===== src/rtl/aes_sbox_pkg.sv =====
// Shared definitions for the AES S-box datapath slice: XOR-array widths,
// the result-register state encoding and a nibble parity helper.
package aes_sbox_pkg;

  localparam int XOR_KW = 32;  // operand width into the XOR array
  localparam int XOR_RW = 8;   // result width out of the XOR array

  // Result register occupancy
  typedef enum logic [0:0] {
    OUT_EMPTY = 1'b0,
    OUT_FULL  = 1'b1
  } out_state_e;

  // Even-parity of one 4-bit group (one XOR-array output bit)
  function automatic logic xor4(input logic [3:0] nib);
    return ^nib;
  endfunction

endpackage


===== src/rtl/xor8_4.sv =====
// Eight independent 4-input XOR reductions. Input bit k[j] is K[j] of the
// array; output r[7-m] reduces K[4m .. 4m+3].
module xor8_4
  import aes_sbox_pkg::*;
(
  input  logic [XOR_KW-1:0] k,
  output logic [XOR_RW-1:0] r
);

  // Reduce each group of four consecutive K bits into one result bit
  always_comb begin
    r = {XOR_RW{1'b0}};
    for (int m = 0; m < XOR_RW; m++) begin
      r[XOR_RW-1-m] = xor4(k[4*m +: 4]);
    end
  end

endmodule


===== src/rtl/xor8_4_rr_arbiter.sv =====
// Round-robin arbiter sharing one xor8_4 among NREQ requesters. A single
// registered result slot (EMPTY/FULL) is refilled in the same cycle it
// drains, so sustained throughput is one result per clock.
module xor8_4_rr_arbiter
  import aes_sbox_pkg::*;
#(
  parameter int NREQ = 4,
  parameter int IDW  = $clog2(NREQ)
) (
  input  logic                     clk,
  input  logic                     rst,
  input  logic [NREQ-1:0]          req_valid,
  input  logic [NREQ*XOR_KW-1:0]   req_k,
  output logic [NREQ-1:0]          req_ready,
  output logic                     out_valid,
  input  logic                     out_ready,
  output logic [XOR_RW-1:0]        out_r,
  output logic [IDW-1:0]           out_id
);

  out_state_e          state_r;
  out_state_e          state_next_s;
  logic [IDW-1:0]      rr_ptr_r;
  logic [IDW-1:0]      rr_ptr_next_s;
  logic [XOR_RW-1:0]   res_r;
  logic [IDW-1:0]      id_r;

  logic                grant_found_s;
  logic [IDW-1:0]      grant_idx_s;
  logic                can_accept_s;
  logic                accept_s;
  logic [XOR_KW-1:0]   op_s;
  logic [XOR_KW-1:0]   k_s;
  logic [XOR_RW-1:0]   xr_s;

  assign out_valid    = (state_r == OUT_FULL);
  assign out_r        = res_r;
  assign out_id       = id_r;

  // The slot can take new data when empty or when it drains this cycle
  assign can_accept_s = !out_valid || out_ready;
  assign accept_s     = grant_found_s && can_accept_s && !rst;

  // Rotating priority scan: first valid requester at or after rr_ptr
  always_comb begin
    logic [IDW:0] cand_v;
    logic         hit_v;
    grant_found_s = 1'b0;
    grant_idx_s   = {IDW{1'b0}};
    cand_v        = {(IDW+1){1'b0}};
    hit_v         = 1'b0;
    for (int off = 0; off < NREQ; off++) begin
      cand_v        = {1'b0, rr_ptr_r} + (IDW+1)'(off);
      cand_v        = (cand_v >= (IDW+1)'(NREQ)) ? (cand_v - (IDW+1)'(NREQ)) : cand_v;
      hit_v         = !grant_found_s && req_valid[cand_v[IDW-1:0]];
      grant_idx_s   = hit_v ? cand_v[IDW-1:0] : grant_idx_s;
      grant_found_s = grant_found_s || hit_v;
    end
  end

  // One-hot ready to the grantee, only on an actual accept
  always_comb begin
    req_ready = {NREQ{1'b0}};
    for (int i = 0; i < NREQ; i++) begin
      req_ready[i] = accept_s && (grant_idx_s == IDW'(i));
    end
  end

  // Pointer moves just past the grantee, wrapping after the last requester
  always_comb begin
    if (grant_idx_s == IDW'(NREQ - 1)) begin
      rr_ptr_next_s = {IDW{1'b0}};
    end else begin
      rr_ptr_next_s = grant_idx_s + IDW'(1'b1);
    end
  end

  // Select the grantee's operand and bit-reverse it into K order
  always_comb begin
    op_s = req_k[XOR_KW*int'(grant_idx_s) +: XOR_KW];
    k_s  = {XOR_KW{1'b0}};
    for (int j = 0; j < XOR_KW; j++) begin
      k_s[j] = op_s[XOR_KW-1-j];
    end
  end

  xor8_4 u_xor8_4 (
    .k (k_s),
    .r (xr_s)
  );

  // Result slot next-state: fill on accept, drain on out_ready without refill
  always_comb begin
    state_next_s = state_r;
    case (state_r)
      OUT_EMPTY: begin
        if (accept_s) begin
          state_next_s = OUT_FULL;
        end else begin
          state_next_s = OUT_EMPTY;
        end
      end
      OUT_FULL: begin
        if (accept_s) begin
          state_next_s = OUT_FULL;
        end else if (out_ready) begin
          state_next_s = OUT_EMPTY;
        end else begin
          state_next_s = OUT_FULL;
        end
      end
      default: state_next_s = OUT_EMPTY;
    endcase
  end

  // State, pointer and result registers; reset discards any pending result
  always_ff @(posedge clk) begin
    if (rst) begin
      state_r  <= OUT_EMPTY;
      rr_ptr_r <= {IDW{1'b0}};
      res_r    <= {XOR_RW{1'b0}};
      id_r     <= {IDW{1'b0}};
    end else begin
      state_r <= state_next_s;
      if (accept_s) begin
        rr_ptr_r <= rr_ptr_next_s;
        res_r    <= xr_s;
        id_r     <= grant_idx_s;
      end
    end
  end

endmodule


===== config.mk =====
export PLATFORM = asap7
export DESIGN_NAME = xor8_4_rr_arbiter
export DESIGN_NICKNAME = d
export VERILOG_FILES = /design/src/rtl/aes_sbox_pkg.sv /design/src/rtl/xor8_4.sv /design/src/rtl/xor8_4_rr_arbiter.sv
export SDC_FILE = /design/constraint.sdc
export NUM_CORES = 1
export LEC_CHECK = 0
export BUFFER_PORTS_ARGS = -buffer_cell BUFx4_ASAP7_75t_R
export CORE_MARGIN = 1
export CORE_UTILIZATION = 48
export CORNER = BC
export CTS_BUF_LIST = BUFx4_ASAP7_75t_R
export DETAILED_ROUTE_END_ITERATION = 10
export PLACE_DENSITY_LB_ADDON = 0.08
export RECOVER_POWER = 100
export SLEW_MARGIN = 25
export SYNTH_ARGS = -nofsm -noshare
export SYNTH_HDL_FRONTEND = slang
export SYNTH_SLANG_ARGS = --single-unit

===== constraint.sdc =====
# times in ps, capacitances in fF
create_clock -name clk -period 280 [get_ports clk]
set_input_delay 56 -clock clk [delete_from_list [all_inputs] [get_ports clk]]
set_output_delay 56 -clock clk [all_outputs]
set_load 5 [all_outputs]

==> results of run 1 <==
-- how the worst min path moves through the flow --
stage | from | end | slack, ps | cells past startpoint
6_report | rst | out_valid | 29 | 2
5_1_grt | rst | out_valid | 30 | 2
4_1_cts | rst | out_valid | 29 | 2
3_5_place_dp | out_id[0] | out_id[0] | 36 | 1
3_3_place_gp | out_id[0] | out_id[0] | 36 | 1
2_1_floorplan | out_id[0] | out_id[0] | 35 | 1
-- cells by family (layout without fill, tap and decap cells) --
logic type / Yosys count / count (layout) / synth area share (%)
flops: 13 / 13 / 11.6
simple gates: 41 / 41 / 16.3
compound gates: 39 / 39 / 19.1
xor+xnor: 97 / 97 / 47.6
buf+inv: 27 / 176 / 5.52
-- through the flow --
stage	util [%]	power (mW)	instance area (µm²)
2_1_floorplan	-	0.335	32.7
3_3_place_gp	73.9	0.435	49.1
3_5_place_dp	73.9	0.438	49.1
4_1_cts	74.5	0.495	49.5
5_1_grt	74.3	0.507	49.4
6_report	74.3	0.492	49.4
-- worst max-delay path: stages (launching register included) --
cell,delay [ps]
DFFHQNx2,55
NAND2x1,19
OA211x2,24
OR2x2,23
AND2x2,23
NOR2x1,10
BUFx4,22
-- sequential cells by signal, indices dropped and copies added, names as in the netlist --
register and flops:
out_id 2, out_r 8, out_valid 1, rr_ptr_r 2
-- layout make-up --
cell class	instances	area (µm²)
sequential	13	3.81
inverter	18	0.787
tap	60	1.75
timing repair buffer	154	15.6
fill	364	17.1
multi-input combinational	177	27.0
clock buffer	4	0.408
-- layer usage --
| metal | part of all wire (%) | track usage, % | vias to the layer above |
|---|---|---|---|
| M4 | 14 | 4.90 | 82 |
| M6 | 0 | 0 | 0 |
| M5 | 12 | 5.63 | 0 |
| M2 | 27 | 15.1 | 1180 |
| M1 | - | - | 1011 |
| M7 | 0 | 0 | - |
| M3 | 46 | 17.9 | 216 |
-- power by group --
part,switching (mW),internal (mW),leakage [nW]
sequential,0.00888,0.0892,2.12
clock,0.0247,0.0340,0.304
combinational,0.117,0.219,34.0
-- layout by cell type, fill, tap and decap left out, types with 4 or more instances in the layout --
cell / count
NAND3x2: 7
INVx1: 18
AO221x1: 8
BUFx4: 153
AND2x2: 9
XOR2x2: 16
OA211x2: 10
BUFx3: 4
DFFHQNx1: 12
OR2x2: 11
AO211x2: 10
NOR2x1: 4
XNOR2x2: 80
-- timing repair --
action | CTS | global route
resized for setup | 0 | 1
setup endpoints to repair | 0 | 3
hold buffers | 0 | 0
setup buffers | 0 | 0
==> impl_metrics.csv, run 1 <==
group,metric,value,unit
final_layout,insertedDiodeCount,0,
sta,whs,29.3,ps
synthesis,synth.avg_cell_area,0.151,µm²
synthesis,syn_nets,352,
synthesis,synth_seq_area_share,11.6,%
die,io_pins,150,
synthesis,synthTopCellsByCount,"80 x XNOR2x2, 18 x INVx1, 16 x XOR2x2",
sta,max_freq,3680,MHz
synthesis,synth.most_common_cell,"XNOR2x2",
route,avgRoutedWirePerCell,1.70,µm
synthesis,synth_top_area_share,39.2,%
critical_path,critPathCapture,"req_ready[0]",
synthesis,ys_warn_count,1,
die,coreArea,66.5,µm²
placement,pre_cts_slack,19.6,ps
placement,gp_congestion,0.572,
sta,setup_violations,0,
route,routed_via_density,5.84,
route,route.m3.wl,332,µm
power,powerDensity,9960,nW/µm²
die,die_w,10.3,µm
route,drc_errors,0,
synthesis,ys_seq_elements,13,
critical_path,startpoint,"rr_ptr_r[0]",
die,num_rows,30,
die,dieArea,105,µm²
synthesis,synth.area.top_cells,"XNOR2x2 39%, DFFHQNx1 12%, XOR2x2 7.8%",
final_layout,syn2layout_area_growth,50.8,%
power,leakagePower,36.4,nW
sta,drv_slew,0,
sta,rsz0062_at_grt,"no",
global_routing,grt_max_degree,19,
synthesis,synthDistinctLibCells,26,
critical_path,critPathKind,"reg2out",
clocking,cts_sinks,13,
clocking,clk_pin_slew,13,ps
route,ant_nets,0,
critical_path,end_kind,"output port",
global_routing,grt.overflow.total,0,
global_routing,grt_pass1_wl,1180,µm
final_layout,final_nets,502,
sta,period_needed,271,ps
placement,placed_cells,422,
critical_path,worst_setup_path_start_kind,"flip-flop",
synthesis,yosys.area.top_type,"XNOR2x2",
clocking,cts-root-buf,"BUFx4",
critical_path,critical_path_arrival,215,ps
clocking,insertion_delay,37,ps
power,ir_drop,2.06,mV
clocking,clk_path_buf_depth,2,
synthesis,syn_area,32.7,µm²
global_routing,grt_pass1_vias,2847,
sta,fin_crit_sh,96.9,%
placement,port_buffers,149,
critical_path,cp_max_fo,9,
critical_path,r2r-start,"rr_ptr_r[0]",
critical_path,cp.required,224,ps
sta,tightestPinTransition,61.5,ps
route,drt-total-wl,724,µm
synthesis,synth-main-ff-cell,"DFFHQNx1",
sta,setup_ws,8.56,ps
status,status,"complete, no violations",
global_routing,grt_util_all_layers,8.87,%
synthesis,synthCells,217,
route,drtIter0Drc,44,
route,vias,2489,
critical_path,timing.reg2reg.setup_slack,45,ps
sta,hold_viol,0,
final_layout,final_cell_count_no_fill,426,
critical_path,r2r-end,"out_r[3]",
route,wl_m2,198,µm
clocking,numCtsBuffers,3,
route,wl_m4,103,µm
hold_path,hp-class,"in2reg",
critical_path,reg2regPathDepth,7,
die,start_util,49.3,%
sta,setup_tns,0,ps
die,chipHeight,10.3,µm
sta,maxSlewHeadroom,80.8,%
job,max_cap_viol_count,0,
synthesis,synthArstFlopShare,0,%
route,dr.pass1.iters,4,
sta,final.setup_skew,1.17,ps
placement,hpwl,668,µm
clocking,cts-htree-levels,1,
final_layout,layout-drive-gt1-share,83.1,%
clocking,tritoncts,"done",
Note: power is estimated with default switching activity, not from simulation.
==> run 2, diff against run 1 <==
--- a/config.mk
+++ b/config.mk
@@ -6,7 +6,7 @@
 export NUM_CORES = 1
 export LEC_CHECK = 0
 export BUFFER_PORTS_ARGS = -buffer_cell BUFx4_ASAP7_75t_R
-export CORE_MARGIN = 1
+export CORE_MARGIN = 0.5
 export CORE_UTILIZATION = 48
 export CORNER = BC
 export CTS_BUF_LIST = BUFx4_ASAP7_75t_R
==> run 2 against run 1 <==
- non-clock buffer count rose by 1
- first-iteration DRC count fell by 18%
- sequential share of layout area barely moved
- final cell count rose by 0.23%
- via count rose by 2.9%
- worst setup slack got worse by 1.5 ps
- critical path depth did not move
- global-route usage rose by 0.99 points
- cell area rose by 0.12%
- worst hold slack barely moved
- critical path type is now in2out
- critical endpoint is now req_ready[3]
- largest cell class unchanged
- largest power group unchanged
==> impl_metrics.csv, run 2 (synthesis results as in run 1) <==
group,metric,value,unit
global_routing,grt.overflow.total,0,
sta,period_needed,273,ps
power,ir_drop,2.18,mV
final_layout,largest_register_ffs,8,
critical_path,end_kind,"output port",
sta,setup_ws,7.07,ps
placement,port_buffers,149,
placement,placed_cells,423,
route,route.m3.wl,341,µm
clocking,cts-root-buf,"BUFx4",
sta,max_freq,3660,MHz
hold_path,min-delay-start,"rst",
clocking,clk_pin_slew,13,ps
final_layout,insertedDiodeCount,0,
clocking,insertion_delay,37,ps
clocking,numCtsBuffers,3,
critical_path,critical_path_arrival,217,ps
critical_path,timing.reg2reg.setup_slack,54,ps
sta,fin_crit_sh,97.5,%
die,dieArea,85.7,µm²
die,die_w,9.26,µm
critical_path,worst_setup_path_start_kind,"input pin",
critical_path,startpoint,"req_valid[0]",
route,drtIter0Drc,36,
final_layout,final_cell_count_no_fill,427,
sta,setup_tns,0,ps
critical_path,cp_max_fo,10,
final_layout,utilization,74.4,%
status,status,"complete, no violations",
final_layout,final_nets,503,
placement,dpl-instance-area,49.2,µm²
power,power,0.493,mW
global_routing,grt_pass1_vias,2756,
route,avgRoutedWirePerCell,1.57,µm
final_layout,final_cell_mix,"153 x BUFx4, 80 x XNOR2x2, 18 x INVx1, 16 x XOR2x2, 12 x DFFHQNx1",
power,leakagePower,36.4,nW
route,drc_errors,0,
global_routing,grt_max_degree,19,
route,dr.pass1.iters,4,
sta,drv_slew,0,
final_layout,final_area,49.5,µm²
final_layout,layout-drive-gt1-share,83.1,%
sta,tightestPinTransition,57.6,ps
route,routed_via_density,6.00,
clocking,cts-htree-levels,1,
critical_path,r2r-start,"rr_ptr_r[0]",
clocking,clk_path_buf_depth,2,
die,io_pins,150,
power,switching_power,0.151,mW
critical_path,reg2regPathDepth,7,
clocking,hold_buffers,0,
sta,final.setup_skew,1.40,ps
placement,gp_congestion,0.554,
placement,hpwl,602,µm
route,drt-total-wl,669,µm
sta,hold_viol,0,
power,p_int,0.342,mW
final_layout,layout_commonest_cell,"BUFx4",
power,powerDensity,9970,nW/µm²
die,start_util,49.3,%
die,coreArea,66.5,µm²
final_layout,multi_input_area,27.0,µm²
clocking,cts_resized,0,
power,combPwrFrac,68.2,%
final_layout,register_area,3.81,µm²
route,wl_m2,191,µm
final_layout,syn2layout_area_growth,51.0,%
sta,setup_violations,0,
power,swShare,30.6,%
critical_path,cp.required,224,ps
final_layout,fillCellCount,364,
clocking,cts_sinks,13,
sta,maxSlewHeadroom,82.0,%
job,max_cap_viol_count,0,
sta,rsz0062_at_grt,"no",
clocking,cts_setup_buffers,0,
placement,pre_cts_slack,16.8,ps
hold_path,holdPathStages,2,
critical_path,critPathKind,"in2out",
die,chipHeight,9.26,µm
die,num_rows,30,
route,ant_nets,0,
power,pwr-share-seq,19.9,%
clocking,tritoncts,"done",
sta,whs,29.4,ps
hold_path,hp-class,"in2reg",
global_routing,grt_pass1_wl,1100,µm
route,vias,2561,
global_routing,grt_util_all_layers,9.86,%
route,wl_m4,82,µm
power,pwr-share-clk,11.9,%
-- run 2: worst paths after layout --
check | to
worst max-delay path | req_ready[3]
worst min-delay path | out_valid
worst max register to register | out_r[7]
worst min register to register | out_id[0]
-- run 2: final cells by class --
cell class	instances	share of cell area [%]
inverters	18	1.59
flip-flops and latches	13	7.69
well taps	60	3.54
multi-input cells	177	54.6
repair buffers	155	31.7
clock buffers	4	0.825
-- run 2: critical path: stages --
cell	delay [ps]
BUFx4	20
OR4x2	36
NAND3x1	29
AO211x2	40
NOR2x1	10
BUFx4	23
-- run 2: power by group through the flow --
| stage | Sequential [mW] | Clock, mW | Combinational [mW] |
|---|---|---|---|
| after floorplan | 0.0967 | 0 | 0.238 |
| after CTS | 0.0980 | 0.0590 | 0.340 |
| after global routing | 0.0990 | 0.0613 | 0.347 |
| after detailed placement | 0.100 | 0 | 0.339 |
| final | 0.0981 | 0.0585 | 0.336 |
| after global placement | 0.100 | 0 | 0.337 |
-- run 2: routing by layer --
layer  vias up  global-route usage (%)  part of all wire [%]
M7           -                       0                     0
M6           0                       0                     0
M5           0                    4.54                   8.1
M4          87                    4.69                    12
M3         216                    21.6                    51
M2        1243                    16.9                    29
M1        1015                       -                     -
==> run 3, diff against run 2 <==
--- a/config.mk
+++ b/config.mk
@@ -7,7 +7,7 @@
 export LEC_CHECK = 0
 export BUFFER_PORTS_ARGS = -buffer_cell BUFx4_ASAP7_75t_R
 export CORE_MARGIN = 0.5
-export CORE_UTILIZATION = 48
+export CORE_UTILIZATION = 51
 export CORNER = BC
 export CTS_BUF_LIST = BUFx4_ASAP7_75t_R
 export DETAILED_ROUTE_END_ITERATION = 10
==> run 3 against run 2 <==
- global-route usage increased by 0.49 points
- critical path type is now reg2out
- first-iteration DRC count is 50% higher
- die area down 5.2%
- final cell count decreased by 0.47%
- sequential power fell by 1%
- combinational power is essentially flat
- non-clock buffer count is the same
- worst setup slack lost 0.49 ps
- via count down 2.2%
- utilization rose by 5.3 points
- sequential share of layout area about the same
- highest routed layer unchanged
==> impl_metrics.csv, run 3 (synthesis results as in run 1) <==
group,metric,value,unit
clocking,cts-htree-levels,1,
route,wl_m2,190,µm
route,wl_m4,90,µm
final_layout,final_nets,503,
clocking,clk_path_buf_depth,2,
placement,hpwl,607,µm
sta,rsz0062_at_grt,"no",
clocking,numCtsBuffers,3,
global_routing,grt_util_all_layers,10.3,%
sta,setup_violations,0,
critical_path,slowest_delay,53,ps
die,die_w,9.01,µm
job,max_cap_viol_count,0,
route,dr.pass1.iters,4,
die,coreArea,62.2,µm²
critical_path,critPathSlowestCell,"DFFHQNx2",
final_layout,layout-drive-gt1-share,83.4,%
final_layout,final_cell_mix,"153 x BUFx4, 80 x XNOR2x2, 18 x INVx1, 16 x XOR2x2, 12 x DFFHQNx1",
critical_path,r2r-end,"rr_ptr_r[1]",
critical_path,cp.required,224,ps
critical_path,cp_max_fo,10,
critical_path,reg2regPathDepth,7,
sta,fin_crit_sh,97.7,%
final_layout,utilization,79.6,%
power,ir_drop,2.49,mV
global_routing,grt_pass1_wl,1070,µm
route,drt-total-wl,649,µm
placement,gp_congestion,0.591,
die,start_util,52.7,%
die,chipHeight,9.01,µm
power,leakagePower,36.5,nW
sta,max_freq,3660,MHz
clocking,cts_sinks,13,
global_routing,grt_pass1_vias,2754,
critical_path,critical_path_arrival,217,ps
route,avgRoutedWirePerCell,1.53,µm
critical_path,timing.reg2reg.setup_slack,71,ps
route,routed_via_density,5.89,
status,status,"complete, no violations",
sta,hold_viol,0,
sta,maxSlewHeadroom,82.3,%
final_layout,fillCellCount,299,
sta,final.setup_skew,1.16,ps
die,io_pins,150,
die,num_rows,29,
route,drc_errors,0,
sta,setup_tns,0,ps
route,vias,2505,
final_layout,multi_input_area,27.1,µm²
sta,drv_slew,0,
route,ant_nets,0,
power,power,0.493,mW
critical_path,critPathCapture,"req_ready[2]",
sta,period_needed,273,ps
power,powerDensity,9950,nW/µm²
critical_path,r2r-start,"rr_ptr_r[0]",
critical_path,end_kind,"output port",
clocking,cts-root-buf,"BUFx4",
route,drtIter0Drc,54,
placement,port_buffers,149,
route,route.m3.wl,311,µm
critical_path,critPathKind,"reg2out",
final_layout,largest_register_ffs,8,
sta,whs,28.8,ps
hold_path,hp-class,"in2reg",
final_layout,register_area,3.81,µm²
clocking,insertion_delay,37,ps
global_routing,grt.overflow.total,0,
final_layout,layout_commonest_cell,"BUFx4",
global_routing,grt_max_degree,19,
final_layout,insertedDiodeCount,0,
final_layout,syn2layout_area_growth,51.2,%
clocking,cts_setup_buffers,0,
critical_path,startpoint,"rr_ptr_r[1]",
critical_path,path_cells,"OA211x2 > OR2x2 > AND2x2 > NOR2x1 > BUFx4",
clocking,clk_pin_slew,13,ps
die,dieArea,81.2,µm²
clocking,tritoncts,"done",
critical_path,worst_setup_path_start_kind,"flip-flop",
sta,tightestPinTransition,56.5,ps
==> run 3: routing by layer <==
metal / GRT usage (%) / vias to the layer above / share of wire (%)
M2: 18.4 / 1210 / 29
M3: 22.0 / 204 / 48
M4: 5.38 / 80 / 14
M7: 0 / - / 0
M5: 4.63 / 0 / 8.6
M1: - / 1011 / -
M6: 0 / 0 / 0
==> run 3: worst max-delay path, delay by kind of cell (launching register included) <==
family,cells,cell delay [ps]
buffers and inverters,1,22
and+or+nand+nor,3,58
DFF,1,53
AOI/OAI and AO/OA,1,45
==> run 3: power by group <==
| part | internal (mW) | switching [mW] | leakage (nW) |
|---|---|---|---|
| registers | 0.0891 | 0.00753 | 2.12 |
| clock network | 0.0340 | 0.0247 | 0.304 |
| logic | 0.219 | 0.119 | 34.1 |
| total | 0.342 | 0.151 | 36.5 |
==> run 3: worst min-delay path by stage <==
stage | from | endpoint | slack, ps | depth (start not counted)
2_1_floorplan | out_id[0] | out_id[0] | 35 | 1
3_3_place_gp | out_id[0] | out_id[0] | 35 | 1
3_5_place_dp | out_id[0] | out_id[0] | 36 | 1
4_1_cts | rst | out_valid | 29 | 2
5_1_grt | rst | out_valid | 29 | 2
6_report | rst | out_valid | 29 | 2
==> run 3: layout make-up <==
type	count	area share (%)
well taps	58	3.42
repair buffers	155	31.6
multi-input cells	177	54.8
inverters	18	1.59
clock buffers	4	0.825
flip-flops and latches	13	7.69
==> run 3: metrics by stage <==
step | std cells | worst slack [ps] | cell area [µm²]
after floorplan | 217 | 47.5 | 32.7
after global placement | 421 | 22.2 | 49.1
after detailed placement | 421 | 20.9 | 49.1
after CTS | 425 | 3.11 | 49.6
after global routing | 425 | 1.90 | 49.5
final | 425 | 6.58 | 49.5
==> run 3: timing repair <==
item / in CTS / in global routing
endpoints found under the hold margin: 0 / 0
gates resized for setup: 0 / 1
hold buffers: 0 / 0
setup endpoints to repair: 0 / 2
